File: src/rtl/hook_ctrl.sv
// Fishing-hook controller: drives the hook sprite row and mode, manages the bait stock,
// and pulses catch_pulse when a reeled-in fish reaches the surface.
module hook_ctrl #(
  parameter int unsigned TOP_V     = 62,
  parameter int unsigned BOTTOM_V  = 460,
  parameter int unsigned STEP      = 2,
  parameter int unsigned REEL_STEP = 4,
  parameter int unsigned BAIT_INIT = 3
) (
  input  logic       clk,
  input  logic       rst,
  input  logic       frame_tick,
  input  logic [9:0] mouse_y,
  input  logic       btn_left,
  input  logic       btn_right,
  input  logic       bite,
  input  logic       refill,
  output logic [1:0] mode,
  output logic [9:0] hook_v,
  output logic [3:0] bait_cnt,
  output logic       catch_pulse
);

  localparam logic [9:0] TOP_R    = 10'(TOP_V);
  localparam logic [9:0] BOTTOM_R = 10'(BOTTOM_V);
  localparam logic [9:0] STEP_R   = 10'(STEP);
  localparam logic [9:0] REEL_R   = 10'(REEL_STEP);
  localparam logic [3:0] BAIT_R   = 4'(BAIT_INIT);

  typedef enum logic [1:0] {
    S_IDLE   = 2'd0,
    S_HOOK   = 2'd1,
    S_BAITED = 2'd2,
    S_REEL   = 2'd3
  } state_t;

  state_t     state_q, state_d;
  logic [9:0] hook_q, hook_d;
  logic [3:0] bait_q, bait_d;
  logic       catch_q, catch_d;
  logic       btn_l_q, btn_r_q;
  logic       l_edge, r_edge;
  logic       bait_take;
  logic [9:0] target;

  function automatic logic [9:0] clamp_row(input logic [9:0] y);
    if (y < TOP_R)    return TOP_R;
    if (y > BOTTOM_R) return BOTTOM_R;
    return y;
  endfunction

  function automatic logic [9:0] step_toward(input logic [9:0] cur, input logic [9:0] tgt);
    logic [9:0] diff;
    if (tgt > cur) begin
      diff = tgt - cur;
      return (diff > STEP_R) ? cur + STEP_R : tgt;
    end
    diff = cur - tgt;
    return (diff > STEP_R) ? cur - STEP_R : tgt;
  endfunction

  function automatic logic [9:0] reel_up(input logic [9:0] cur);
    return (cur < TOP_R + REEL_R) ? TOP_R : cur - REEL_R;
  endfunction

  // take is only ever asserted with a non-zero count, so the subtraction cannot wrap
  function automatic logic [3:0] bait_update(input logic [3:0] cnt, input logic add,
                                             input logic take);
    logic [4:0] s;
    s = {1'b0, cnt};
    if (add)  s = s + 5'd5;
    if (take) s = s - 5'd1;
    return (s > 5'd15) ? 4'd15 : s[3:0];
  endfunction

  assign l_edge = btn_left  & ~btn_l_q;
  assign r_edge = btn_right & ~btn_r_q;
  assign target = clamp_row(mouse_y);

  always_comb begin
    state_d   = state_q;
    hook_d    = hook_q;
    catch_d   = 1'b0;
    bait_take = 1'b0;
    case (state_q)
      S_IDLE: begin
        hook_d = TOP_R;
        if (l_edge) state_d = S_HOOK;
      end
      S_HOOK: begin
        if (frame_tick) hook_d = step_toward(hook_q, target);
        if (l_edge && (hook_q == TOP_R) && (bait_q != 4'd0)) begin
          state_d   = S_BAITED;
          bait_take = 1'b1;
        end
      end
      S_BAITED: begin
        // a bite on a frame tick outranks a simultaneous discard
        if (bite && frame_tick) begin
          state_d = S_REEL;
        end else begin
          if (frame_tick) hook_d = step_toward(hook_q, target);
          if (r_edge) state_d = S_HOOK;
        end
      end
      S_REEL: begin
        if (hook_q == TOP_R) begin
          state_d = S_HOOK;
          catch_d = 1'b1;
        end else if (frame_tick) begin
          hook_d = reel_up(hook_q);
        end
      end
      default: state_d = S_IDLE;
    endcase
    bait_d = bait_update(bait_q, refill, bait_take);
  end

  always_ff @(posedge clk) begin
    if (rst) begin
      state_q <= S_IDLE;
      hook_q  <= TOP_R;
      bait_q  <= BAIT_R;
      catch_q <= 1'b0;
      btn_l_q <= 1'b0;
      btn_r_q <= 1'b0;
    end else begin
      state_q <= state_d;
      hook_q  <= hook_d;
      bait_q  <= bait_d;
      catch_q <= catch_d;
      btn_l_q <= btn_left;
      btn_r_q <= btn_right;
    end
  end

  assign mode        = state_q;
  assign hook_v      = hook_q;
  assign bait_cnt    = bait_q;
  assign catch_pulse = catch_q;

endmodule

File: config.mk
export PLATFORM = ihp-sg13g2
export DESIGN_NAME = hook_ctrl
export DESIGN_NICKNAME = d
export VERILOG_FILES = /design/src/rtl/hook_ctrl.sv
export SDC_FILE = /design/constraint.sdc
export NUM_CORES = 1
export LEC_CHECK = 0
export BUFFER_PORTS_ARGS = -buffer_cell sg13g2_buf_2
export CAP_MARGIN = 5
export CORE_UTILIZATION = 35
export DETAILED_ROUTE_END_ITERATION = 10
export MAX_ROUTING_LAYER = Metal4
export PLACE_DENSITY_LB_ADDON = 0.05
export SLEW_MARGIN = 5
export SYNTH_ARGS = -nofsm -noshare
export SYNTH_HDL_FRONTEND = slang
export SYNTH_SLANG_ARGS = --single-unit
File: constraint.sdc
create_clock -name clk -period 2.6 [get_ports clk]
set_clock_uncertainty 0.15 [all_clocks]
set_input_delay 0.13 -clock clk [delete_from_list [all_inputs] [get_ports clk]]
set_output_delay 0.13 -clock clk [all_outputs]
set_load 0.02 [all_outputs]
After elaboration in Yosys (flattened, before gate mapping) --
Index checks and enable logic that the tools add are counted.
Word-level totals: bits in registers 19, bits in latches 0, output and inout port bits 17, memories kept 0, bits in writable memories 0, bits of input ports 17, memory bits (read-only) 0, logic and storage cells 84
Operators by class: multipliers 0, bitwise gates (word level) 5, equal/unequal tests 13, add/sub/neg operators 7, reduce and logical (&&, ||, !) cells 9, divide/modulo/power cells 0, shift-type cells 0, multiplexer cells 36, $lt $le $gt $ge 7
Operators with widths (number):
- 2-to-1 mux 10 bit | 15
- one-hot mux 10 bit (4 select lines) | 1
- greater-than comparator 10 x 2 -> 1 bit (second input constant) | 2
- subtractor 10 bit | 2
- inequality test 2 bit (second input constant) | 8
- 2-to-1 mux 1 bit | 11
- adder 10 x 2 -> 10 bit (second input constant) | 1
- == test 10 x 6 -> 1 bit (second input constant) | 1
- greater-than comparator 10 bit | 1
- greater-than comparator 10 x 9 -> 1 bit (second input constant) | 1
- less-than comparator 10 x 6 -> 1 bit (second input constant) | 1
- less-than comparator 10 x 7 -> 1 bit (second input constant) | 1
- 2-to-1 mux 2 bit | 5
- 2-to-1 mux 5 bit | 2
- subtractor 10 x 2 -> 10 bit (second input constant) | 1
- subtractor 10 x 3 -> 10 bit (second input constant) | 1
- one-hot mux 2 bit (4 select lines) | 1
- adder 4 x 3 -> 5 bit (second input constant) | 1
- greater-than comparator 5 x 4 -> 1 bit (second input constant) | 1
- AND reduction 5 bit | 1
- subtractor 5 x 1 -> 5 bit (second input constant) | 1
- == test 2 bit (second input constant) | 2
- 2-to-1 mux 4 bit | 1
- AND reduction 4 bit | 1
- other kinds (8) | 14

Longest topological paths before layout --
Gate-level depths: netlist of the first run.
depth after elaboration 14, mapped depth 15, gate-level depth less buffers 11

Worst setup path before layout of the first run --
OpenSTA, ideal clock, no wires.
path type register to register, start register hook_q[7] (netlist: hook_v[7]), end register hook_q[4] (netlist: hook_v[4]), setup slack 0.320 ns, arrival 1.992 ns, stages on the path, launching flop included 15, path buffers 3, library setup time 0.138 ns, required time 2.312 ns, path through dfrbpq_1 > buf_1 > and2_1 > nand3_1 > nand3_1 > buf_1 > mux2_1 > a221oi_1 > and4_1 > nand4_1 > nand2b_1 > o21ai_1 > buf_8 > a221oi_1 > a221oi_1
On the way: word-level cells in the longest chain between the ends 9
Ends and longest elaborated chain:
- start: declaration | RTL line 38 | logic [9:0] hook_q, hook_d;
- start signal: assignment | RTL line 129 | hook_q <= hook_d;
- branches (longest 9 deep; another with subtractor 10 bit)
Parallel ways; which one is timed is not known. The select of a mux whose other input is x is not followed. A chain may end at the register's enable or synchronous reset.

Final worst setup path of the first run --
start input mouse_y[4], end register hook_q[2] (netlist: hook_v[2])
On the way: word-level cells in the longest chain between the ends 14
Ends and longest elaborated chain:
- start: declaration | RTL line 13 | input logic [9:0] mouse_y,
- greater-than comparator 10 x 9 -> 1 bit | RTL line 48 | if (y > BOTTOM_R) return BOTTOM_R;
- 2-to-1 mux 1 bit (2 in a row) | RTL line 48
- 2-to-1 mux 10 bit | RTL line 49 | return y;
- 2-to-1 mux 10 bit (*) | RTL line 48
- branches (longest 8 deep; another with subtractor 10 bit)
- one-hot mux 10 bit (4 select lines) (*) | RTL line 85 | case (state_q)
Every way passes the cells marked *. The select of a mux whose other input is x is not followed.

==> results.txt, run 1 <==
The initial antenna violation count is 0. The part of the power in the clock network is 11.4%. The final layout contains 654 nets. The number of buffers between clock root and the deepest sink came out at 2. The final number of setup-violating endpoints came out at 0. The insertion delay of the later-clocked pin in the worst-skew pair is 0.19 ns. The most repeated cell in the gate-level netlist after synthesis is sg13g2_nor2_1. The flow ran to the end, and the final reports show no timing, DRC or antenna violations. The number of sinks handled by clock tree synthesis came out at 19.

The number of synthesized register bits is 19. For this run, the number of Yosys warnings is 1. The antenna diode count came out at 0. The required time reported for the critical path endpoint is roughly 2.5 ns. The tightest min-delay check is of the in -> reg type. The largest net degree at the start of global routing came out at 9. TritonCTS built the clock tree.

The total core area came out at 0.01778 mm². Setup repair after global routing left no endpoint under its margin. The cell area after placement came out at 0.006682 mm². The number of vias per cell is 6.659. The floorplan has 35 rows. In this run the tool buffered the top-level ports with 33 buffer cells. The overall global routing resource usage is 11.05%. The post-layout utilization of the core is 38.45%. Per report_power, the sequential group accounts for 36.3% of the total. The area added between synthesis and finish is 7.719%. The start-to-end type of the worst setup path is in -> reg.

The floorplan step set the die width to 169.7 µm. In the post-synthesis netlist, the biggest area contributors are sg13g2_dfrbpq_1, sg13g2_a221oi_1, sg13g2_a21oi_1. The cell area after layout is 0.006837 mm². The slowest stage of the critical path belongs to the cell sg13g2_or4_1. The worst slew margin relative to its limit is around 89%. CTS placed an instance of sg13g2_buf_4 at the clock tree root. The detailed placement HPWL is 14150 µm. The number of pins with negative max-slew slack in the final report is 0. The kind of cell with the highest combined delay along the critical path is simple AND/OR/NAND/NOR gates.

In this run the number of H-tree levels came out at 2. The share of the clock period used by the worst path came out at 92.59%. The number of hold violations in the final report is 0. The vertical die dimension came out at 169.7 µm.

The maximum resistive drop on vdd came out at 3419 µV. The most numerous cell type found on the critical path is sg13g2_buf_2. The post-route netlist has 11.01% of its cells at a drive strength greater than 1.

The xor-xnor portion of the synthesized cell area came out at 4.574%. The sort of element at the end of the critical path is a flip-flop. The multiplexer share of the synthesized area is 1.430%.

The post-layout minimum cycle time is 2.407 ns. The initial utilization of the core area, before any placement, comes to 35.69%. The upper clock frequency limit came out at 415.4 MHz. The total buffers and inverters traversed by the critical path is 5.

By area, the combinational part of the netlist is dominated by simple AND/OR/NAND/NOR gates. The most area-hungry cell type in the Yosys netlist is sg13g2_dfrbpq_1. The ratio of total power to cell area is 186.1 mW/mm². The largest incremental delay on the critical path is about 0.27 ns. The via count of the first global-routing pass is 4240.

The max-fanout violation count came to 0. The switching power summed over all nets is 0.0005090 W. The power consumption came out at roughly 0.0013 W. The number of distinct library cells after synthesis came out at 39. The simple logic cell fraction of the synthesized area came out at 39.20%. The combinational group share of total power is between 50% and 60%. The full die area is 0.02878 mm².

The I/O pin count is 34. The first global-routing pass estimated 26970 µm of wire. The placer's final routability congestion estimate is 0.6153. The aggregate routed wire length is 17110 µm.

The cell internal power dissipation is 0.0007625 W. The fill cell total of the finished layout came out at 1255. The max-cap violation count is 0. Dividing the detail-routed wire length by the instance count gives ~27 µm. The residual antenna-violating net count after detailed routing came out at 0. The post-synthesis sequential area ratio is 14.67%.

STA classifies the critical path startpoint as a primary input. The number of tapcells is 0. The top fanout value on the critical path came out at 8. Summed over all cells, the static leakage comes to approximately 700 nW. After synthesis, the most frequently instantiated cells are sg13g2_nor2_1, sg13g2_a21oi_1, sg13g2_nand2_1, sg13g2_a221oi_1, sg13g2_o21ai_1. The iteration count of the initial detailed-routing pass came out at 4. The most used flip-flop cell after synthesis is sg13g2_dfrbpq_1. After clock tree synthesis, the clock-pin slew on the worst setup and hold paths is 0.04 ns.

The synthesized-area fraction occupied by ao, oa, aoi and oai cells is 26.72%. The number of DRC violations after detailed routing came out at 0. The global-route congestion overflow total is 0. The endpoint arrival time on the critical path is between 2 and 2.5 ns.

The detailed router finished its first iteration with 256 violations. Walking the worst path, the cells encountered are buf_2 > nand4_1 > o21ai_1 > buf_2 > buf_1 > nor2_1 > or4_1 > a221oi_1 > a21o_1 > nand4_1 > nand2b_1 > o21ai_1 > buf_2 > buf_1 > a221oi_1 > a22oi_1. The number of instances in the synthesized netlist came out at 556.

The post-synthesis instance area is between 0.006 and 0.007 mm². After synthesis, the largest area contributor takes up 14.67% of total cell area. The post-synthesis average cell area is 11.42 µm². The transition at the pin with the smallest max-transition slack is 0.2839 ns. Summing over every cut layer, the via total after detailed routing is roughly 4200. The TritonCTS buffer count is 5.

In this run switching power makes up 40.01% of total power.
layer usage:
layer | vias to the layer above | wire length, µm | track usage, % | part of all wire, %
Metal1 | 2140 | - | - | -
Metal2 | 1994 | 9082 | 21.01 | 53
Metal3 | 101 | 7282 | 11.89 | 43
Metal4 | 0 | 746 | 0 | 4.4
Metal5 | - | 0 | - | 0
final timing paths:
| kind | to | cells after the start | startpoint | slack, ns |
|---|---|---|---|---|
| worst max register to register | hook_v[2] | 14 | hook_v[4] | 0.22 |
| worst max-delay path | hook_v[2] | 16 | mouse_y[4] | 0.19 |
| worst min register to register | catch_pulse | 2 | mode[0] | 0.25 |
| worst min-delay path | bait_cnt[0] | 3 | refill | 0.02 |
power by group through the flow:
stage | clock [W] | combinational [W] | sequential, W
finish | 0.000146 | 0.000665 | 0.000461
global route | 0.000163 | 0.000737 | 0.000465
CTS | 0.000153 | 0.000658 | 0.000461
detailed placement | 0 | 0.000652 | 0.000466
global placement | 0 | 0.000654 | 0.000465
floorplan | 0 | 0.000490 | 0.000460
kinds of logic after synthesis:
family	Yosys count
and+or+nand+nor	272
AOI/OAI and AO/OA	154
buffers and inverters	85
xor gates and xnor gates	20
DFF	19
muxes	5
other	1
worst reg2reg max path, stage delays in order (launching register included):
cell and delay (ns):
sg13g2_dfrbpq_1 0.24, sg13g2_buf_8 0.12, sg13g2_and4_1 0.08, sg13g2_nor4_1 0.23
sg13g2_nand2_1 0.16, sg13g2_and2_1 0.13, sg13g2_a221oi_1 0.15, sg13g2_and4_1 0.18
sg13g2_nand4_1 0.19, sg13g2_nand2b_1 0.13, sg13g2_o21ai_1 0.05, sg13g2_buf_2 0.14
sg13g2_buf_1 0.11, sg13g2_a221oi_1 0.09, sg13g2_a22oi_1 0.10
placed cells by master (no fill, tap or decap), types with 19 or more instances in the layout:
| master | n |
|---|---|
| sg13g2_buf_1 | 70 |
| sg13g2_or2_1 | 19 |
| sg13g2_nand3_1 | 23 |
| sg13g2_inv_1 | 22 |
| sg13g2_o21ai_1 | 38 |
| sg13g2_a21oi_1 | 47 |
| sg13g2_nor2_1 | 55 |
| sg13g2_buf_2 | 41 |
| sg13g2_nand2_1 | 45 |
| sg13g2_a221oi_1 | 38 |
| sg13g2_dfrbpq_1 | 19 |
| sg13g2_tiehi | 19 |
| sg13g2_and2_1 | 20 |
| sg13g2_nor3_1 | 23 |
metrics by stage:
stage / hold slack, ns / setup WS (ns) / std cells / TNS (ns)
2_1_floorplan: 0.07013 / 0.3195 / 574 / 0
3_3_place_gp: 0.1194 / 0.02062 / 625 / 0
3_5_place_dp: 0.1313 / -0.02328 / 625 / -0.06923
4_1_cts: 0.01476 / 0.1684 / 634 / 0
5_1_grt: 0.03579 / 0.03576 / 636 / 0
6_report: 0.02482 / 0.1926 / 636 / 0
sequential cells by signal, summed over array words and instances (netlist names):
signal and count:
catch_pulse 1, mode 2, btn_l_q 1, btn_r_q 1, bait_cnt 4, hook_v 10
layout make-up:
cell class,count,area (µm²),area share [%]
flip-flops and latches,19,930.8,13.61
clock buffers,5,72.58,1.062
inverters,25,147.0,2.150
tie cells,19,137.9,2.017
multi-input cells,451,4576,66.93
repair buffers,116,967.1,14.15
clock inverters,1,5.443,0.07962
what timing repair did:
| item | 4_1_cts | 5_1_grt |
|---|---|---|
| setup buffers | 0 | 2 |
| hold buffers | 3 | 0 |
| setup endpoints to repair | 0 | 10 |
| hold endpoints to repair | 3 | 0 |
| gates resized for setup | 0 | 1 |
(Power assumes the default switching activity.)
==> run 2, diff against run 1 <==
- HOLD_SLACK_MARGIN: unset -> 0.03
==> run 2 against run 1 <==
Net effect:
- global-route usage about the same
- first-iteration DRC count fell by 3.9%
- sequential share of layout area hardly changed
- largest cell class unchanged
- count of clock-buffer cells in the layout unchanged
- fmax grew 0.97%
- critical path type is now reg -> reg
- final area grew 0.24%
- via count shrank 0.24%
- routed wire length fell by 0.23%
- power hardly changed
==> results.txt, run 2 (same netlist as run 1, synthesis figures left out) <==
The final number of setup-violating endpoints came out at 0 (unchanged). The area added between synthesis and finish is 7.976% (was 7.719%). The number of design-rule violations left by the first detailed-router iteration was 246 (was 256). The vias after detailed routing is 4225 (was 4235). The insertion delay of the later-clocked pin in the worst-skew pair is 0.19 ns (about the same). The number of buffers between clock root and the deepest sink came out at 2 (unchanged).

The placer's final routability congestion estimate came to 0.6153 (unchanged). RSZ-0062 raised after global routing: false (unchanged). The number of levels the H-tree was split into came out at 2 (unchanged). The residual antenna-violating net count after detailed routing came to 0 (unchanged). The TritonCTS clock tree is built (unchanged).

The via count of the first global-routing pass is 4245 (was 4240). The TritonCTS buffer count is 5 (unchanged). The ratio of cells with drive above 1 in the final layout is 10.99% (was 11.01%). Most frequent cells in the layout: sg13g2_buf_1, sg13g2_nor2_1, sg13g2_a21oi_1 (unchanged). The root buffer selected by CTS is sg13g2_buf_4 (unchanged). The upper clock frequency limit is 419.4 MHz (was 415.4 MHz).

The number of sinks handled by clock tree synthesis is 19 (unchanged). The detailed placement HPWL came out at 14150 µm (unchanged). The most frequent standard cell in the layout excluding fill and tap cells is sg13g2_buf_1 (unchanged). The max-fanout violation count came to 0 (unchanged). The standard-cell row count was 35 (unchanged). The top fanout value on the critical path came out at 8 (unchanged). The number of flip-flops under the largest register name is 10 (unchanged).

The start-to-end type of the worst setup path is reg -> reg (was in -> reg). The average routed wire per standard cell came out at 26.80 µm (was 26.90 µm). The number of pins with negative max-slew slack in the final report is 0 (unchanged). The largest net degree at the start of global routing came out at 9 (unchanged). The ratio of total power to cell area came to 185.7 mW/mm² (was 186.1 mW/mm²). The iteration count of the initial detailed-routing pass is 4 (unchanged). The power consumption is 0.001272 W (about the same). The number of tapcells came out at 0 (unchanged).

The endpoint arrival time on the critical path came out at 2.29 ns (was 2.32 ns). The worst slew margin relative to its limit is 88.29% (was 88.68%). The number of DRC violations after detailed routing came out at 0 (unchanged).

The net count reported at finish is 655 (was 654). Status: completed (unchanged). The leakage dissipation is 689.5 nW (was 689.9 nW). The full die area came out at 0.02878 mm² (unchanged). The total core area came to 0.01778 mm² (unchanged). The path category of the worst min-delay check is in -> reg (unchanged).

The nature of the critical path startpoint is a flip-flop (was primary input). The number of port buffers is 33 (unchanged). The post-layout minimum cycle time came out at 2.384 ns (was 2.407 ns). The cell area after placement came out at 0.006682 mm² (unchanged). The maximum resistive drop on vdd came out at 3419 µV (about the same). The cell area after layout is 0.006853 mm² (was 0.006837 mm²). The global-route congestion overflow total is 0 (unchanged). The transition at the pin with the smallest max-transition slack is 0.2935 ns (was 0.2839 ns). The antenna diode count is 0 (unchanged). The sort of element at the end of the critical path is a flip-flop (unchanged). The I/O pin count came out at 34 (unchanged). The max-cap violation count was 0 (unchanged). The first-pass GRT wire length is 27000 µm (was 26970 µm). The initial standard-cell utilization of the core was 35.69% (unchanged). The share of the clock period used by the worst path is 91.70% (was 92.59%).

The number of vias per cell came out at 6.633 (was 6.659). The aggregate routed wire length is 17070 µm (was 17110 µm). The required time reported for the critical path endpoint came to 2.51 ns (about the same). The vertical die dimension is 169.7 µm (unchanged). The die extent in x is 169.7 µm (unchanged). The number of hold violations in the final report is 0 (unchanged). The initial antenna violation count is 0 (unchanged). The fill cell total of the finished layout is 1253 (was 1255).

The overall global routing resource usage came out at 11.06% (was 11.05%). The register clock-pin slew on the reported worst setup and hold paths is 0.04 ns (about the same).
run 2: cell type report:
class	instances	area, µm²	area share, %
inverters	25	147.0	2.145
clock inverters	1	5.443	0.07943
multi-input cells	451	4576	66.77
clock buffers	5	72.58	1.059
tie cells	19	137.9	2.012
repair buffers	117	983.4	14.35
flip-flops and latches	19	930.8	13.58
run 2: final timing paths:
kind / startpoint / cells after the start / slack (ns) / to
max: hook_v[4] / 14 / 0.22 / hook_v[2]
min: frame_tick / 5 / 0.14 / mode[0]
max reg2reg: hook_v[4] / 14 / 0.22 / hook_v[2]
min reg2reg: mode[0] / 2 / 0.25 / catch_pulse
run 2: report_power, final:
part | switching (W) | internal [W] | total (W)
Clock | 0.0000730 | 0.0000720 | 0.000146
Sequential | 0.0000352 | 0.000426 | 0.000462
Combinational | 0.000400 | 0.000265 | 0.000665
Total | 0.000509 | 0.000763 | 0.00127
run 2: per-stage QoR:
step	setup TNS [ns]	util [%]	cells	setup WS (ns)	hold slack [ns]
2_1_floorplan	0	-	574	0.3195	0.07013
3_3_place_gp	0	37.58	625	0.02062	0.1194
5_1_grt	0	38.54	637	0.03576	0.1496
4_1_cts	0	38.39	635	0.1684	0.1313
3_5_place_dp	-0.06923	37.58	625	-0.02328	0.1313
6_report	0	38.54	637	0.2158	0.1398
run 2: what timing repair did:
| item | in CTS | in global routing |
|---|---|---|
| hold buffers | 4 | 0 |
| endpoints found under the hold margin | 4 | 0 |
| setup buffers | 0 | 2 |
| resized for setup | 0 | 1 |
| endpoints found under the setup margin | 0 | 10 |
run 2: critical path: stages, from the launching register on:
cell             delay, ns
sg13g2_dfrbpq_1       0.24
sg13g2_buf_8          0.12
sg13g2_and4_1         0.08
sg13g2_nor4_1         0.23
sg13g2_nand2_1        0.17
sg13g2_and2_1         0.13
sg13g2_a221oi_1       0.15
sg13g2_and4_1         0.18
sg13g2_nand4_1        0.18
sg13g2_nand2b_1       0.13
sg13g2_o21ai_1        0.05
sg13g2_buf_2          0.15
sg13g2_buf_1          0.11
sg13g2_a221oi_1       0.09
sg13g2_a22oi_1        0.10
run 2: metal layers:
layer   global-route usage (%)  vias up  routed length, µm
Metal1                       -     2143                  -
Metal3                   11.90      115               7247
Metal4                       0        0                708
Metal5                       -        -                  0
Metal2                   21.03     1967               9115
==> run 3, diff against run 2 <==
- RECOVER_POWER: unset -> 50
==> run 3 against run 2 <==
Net effect:
- final area fell by 0.45%
- sequential share of layout area rose by 0.061 points
- combinational power down 0.8%
- sequential power hardly changed
- non-clock buffer count stayed put
- via count decreased by 0.21%
- power is 0.47% lower
- core utilization fell by 0.17 points
- largest cell class unchanged
- largest power group unchanged
- highest routed layer unchanged
==> results.txt, run 3 (same netlist as run 1, synthesis figures left out) <==
The leakage dissipation came out at 690.6 nW (was 689.5 nW). RSZ-0062 raised after global routing: false (unchanged). Status: completed (unchanged). The root buffer selected by CTS is sg13g2_buf_4 (unchanged). The number of pins with negative max-slew slack in the final report came to 0 (unchanged). The I/O pin count came out at 34 (unchanged).

The top fanout value on the critical path was 8 (unchanged). The initial standard-cell utilization of the core was 35.69% (unchanged). Critical path cell sequence: buf_2 > nand4_1 > o21ai_1 > buf_2 > buf_1 > a221oi_1 > or3_2 > a221oi_1 > and4_1 > nand4_1 > nand2b_1 > o21ai_1 > buf_2 > buf_1 > a221oi_1 > a22oi_1 (was buf_8 > and4_1 > nor4_1 > nand2_1 > and2_1 > a221oi_1 > and4_1 > nand4_1 > nand2b_1 > o21ai_1 > buf_2 > buf_1 > a221oi_1 > a22oi_1). The total core area came out at 0.01778 mm² (unchanged). The initial antenna violation count was 0 (unchanged). The number of levels the H-tree was split into is 2 (unchanged). The number of buffers between clock root and the deepest sink came to 2 (unchanged). The global-route layer with the greatest usage is Metal2 (unchanged). The aggregate routed wire length came out at 17080 µm (was 17070 µm). The insertion delay of the later-clocked pin in the worst-skew pair came to 0.19 ns (about the same).

The path category of the worst min-delay check was in -> reg (unchanged). The depth of the worst register-to-register path is 14 (unchanged). The first-pass GRT wire length is 27000 µm (unchanged). The net count reported at finish was 655 (unchanged). The cell area after placement is 0.006682 mm² (unchanged). The global-route congestion overflow total is 0 (unchanged). The Metal2 usage came out at 21.03% (unchanged). The antenna diode count is 0 (unchanged). The hold path endpoint is mode[0] (unchanged). The vias after detailed routing came out at 4216 (was 4225).

The number of tapcells came out at 0 (unchanged). The largest incremental delay on the critical path is 0.20 ns (was 0.24 ns). The transition at the pin with the smallest max-transition slack is 0.2968 ns (was 0.2935 ns).

The number of port buffers is 33 (unchanged). The beginning of the worst hold path is frame_tick (unchanged). The largest net degree at the start of global routing is 9 (unchanged). The register clock-pin slew on the reported worst setup and hold paths was 0.04 ns (about the same). The vertical die dimension came out at 169.7 µm (unchanged).

The number of cells on the worst hold path is 5 (unchanged). The die extent in x is 169.7 µm (unchanged). The total buffers and inverters traversed by the critical path was 5 (was 3). The overall global routing resource usage is 11.06% (unchanged). The via count of the first global-routing pass is 4245 (unchanged).

The area added between synthesis and finish is 7.490% (was 7.976%). The Metal4 usage in global routing is 0% (unchanged). The iteration count of the initial detailed-routing pass was 4 (unchanged). The ratio of total power to cell area is 185.6 mW/mm² (was 185.7 mW/mm²). The final number of setup-violating endpoints came out at 0 (unchanged). The reg-to-reg setup timing slack is 0.22 ns (about the same). The worst slack at placement came out at -0.02328 ns (unchanged). The number of hold violations in the final report is 0 (unchanged). The maximum resistive drop on vdd is 3372 µV (was 3419 µV). The share of the clock period used by the worst path is 92.32% (was 91.70%). The number of vias per cell came out at 6.619 (was 6.633).

The worst slew margin relative to its limit came out at 88.16% (was 88.29%). The cell area after layout came out at 0.006822 mm² (was 0.006853 mm²). The upper clock frequency limit came to 416.6 MHz (was 419.4 MHz). The number of flip-flops under the largest register name came out at 10 (unchanged).

The full die area came out at 0.02878 mm² (unchanged). The standard-cell row count is 35 (unchanged). The worst reg2reg path startpoint is hook_v[4] (unchanged). The master of the slowest instance on the critical path is sg13g2_nand4_1 (was sg13g2_dfrbpq_1).

Most frequent cells in the layout: sg13g2_buf_1, sg13g2_nor2_1, sg13g2_a21oi_1 (unchanged). The max-fanout violation count came out at 0 (unchanged). The required time reported for the critical path endpoint is 2.51 ns (about the same). The family with the most delay on the worst path is simple AND/OR/NAND/NOR gates (unchanged). The number of sinks handled by clock tree synthesis is 19 (unchanged). The TritonCTS buffer count came to 5 (unchanged). The sort of element at the end of the critical path is a flip-flop (unchanged).

The average routed wire per standard cell came to 26.82 µm (was 26.80 µm). The setup slack after layout was 0.1997 ns (was 0.2158 ns). The detailed placement HPWL is 14150 µm (unchanged). The TritonCTS clock tree is built (unchanged). The endpoint of the most critical register-to-register path was hook_v[2] (unchanged). The number of DRC violations after detailed routing came out at 0 (unchanged).

The placer's final routability congestion estimate is 0.6153 (unchanged). The most frequent standard cell in the layout excluding fill and tap cells is sg13g2_buf_1 (unchanged). The max-cap violation count is 0 (unchanged). The Metal3 usage is 11.90% (unchanged). The endpoint arrival time on the critical path is 2.31 ns (was 2.29 ns).

The post-layout minimum cycle time came to 2.400 ns (was 2.384 ns). The residual antenna-violating net count after detailed routing is 0 (unchanged). The start-to-end type of the worst setup path is in -> reg (was reg -> reg).

The nature of the critical path startpoint is a primary input (was flip-flop). The number of design-rule violations left by the first detailed-router iteration is 290 (was 246). The ratio of cells with drive above 1 in the final layout is 8.320% (was 10.99%).
[run 3: cell count changes in the layout (fill, tap and decap cells not counted)]
cell	delta
sg13g2_buf_1	+17
sg13g2_buf_2	-17
[run 3: worst max path at each step]
stage	from	endpoint	slack (ns)	cells after the start
after floorplan	hook_v[7]	hook_v[4]	0.32	14
after global placement	mouse_y[9]	hook_v[7]	0.02	15
after detailed placement	mouse_y[4]	hook_v[7]	-0.02	15
after CTS	mouse_y[4]	hook_v[3]	0.17	14
after global routing	hook_v[4]	hook_v[3]	0.04	13
final	mouse_y[4]	hook_v[2]	0.20	16
[run 3: tightest hold or removal path, stage by stage]
cell	delay [ns]
sg13g2_buf_2	0.06
sg13g2_a21oi_1	0.08
sg13g2_o21ai_1	0.05
sg13g2_a221oi_1	0.06
sg13g2_nor2_1	0.04
[run 3: per-layer routing]
| metal | share of wire [%] | wire (µm) |
|---|---|---|
| Metal4 | 4.0 | 681 |
| Metal2 | 54 | 9148 |
| Metal3 | 42 | 7253 |
| Metal5 | 0 | 0 |
[run 3: final cells by class]
cell class,count,area [µm²]
Multi-Input combinational cell,451,4576
Clock inverter,1,5.443
Timing Repair Buffer,117,952.6
Sequential cell,19,930.8
Fill cell,1254,10960
Inverter,25,147.0
Tie cell,19,137.9
Clock buffer,5,72.58
[run 3: repair_timing]
action                                 in CTS  in global routing
setup endpoints to repair                   0                 10
endpoints found under the hold margin       4                  0
setup buffers                               0                  2
hold buffers                                4                  0
resized for setup                           0                  1
[run 3: where the power goes]
| group | internal [W] | total, W | switching, W |
|---|---|---|---|
| Clock | 0.0000720 | 0.000146 | 0.0000733 |
| Combinational | 0.000259 | 0.000660 | 0.000400 |
| Sequential | 0.000426 | 0.000461 | 0.0000345 |
[run 3: per-stage QoR]
| stage | setup TNS, ns | std cells | total power (W) | utilization [%] | hold slack, ns |
|---|---|---|---|---|---|
| final | 0 | 637 | 0.001266 | 38.37 | 0.1395 |
| after global routing | 0 | 637 | 0.001359 | 38.37 | 0.1495 |
| after CTS | 0 | 635 | 0.001273 | 38.39 | 0.1313 |
| after detailed placement | -0.06923 | 625 | 0.001118 | 37.58 | 0.1313 |
| after global placement | 0 | 625 | 0.001118 | 37.58 | 0.1194 |
| after floorplan | 0 | 574 | 0.0009498 | - | 0.07013 |
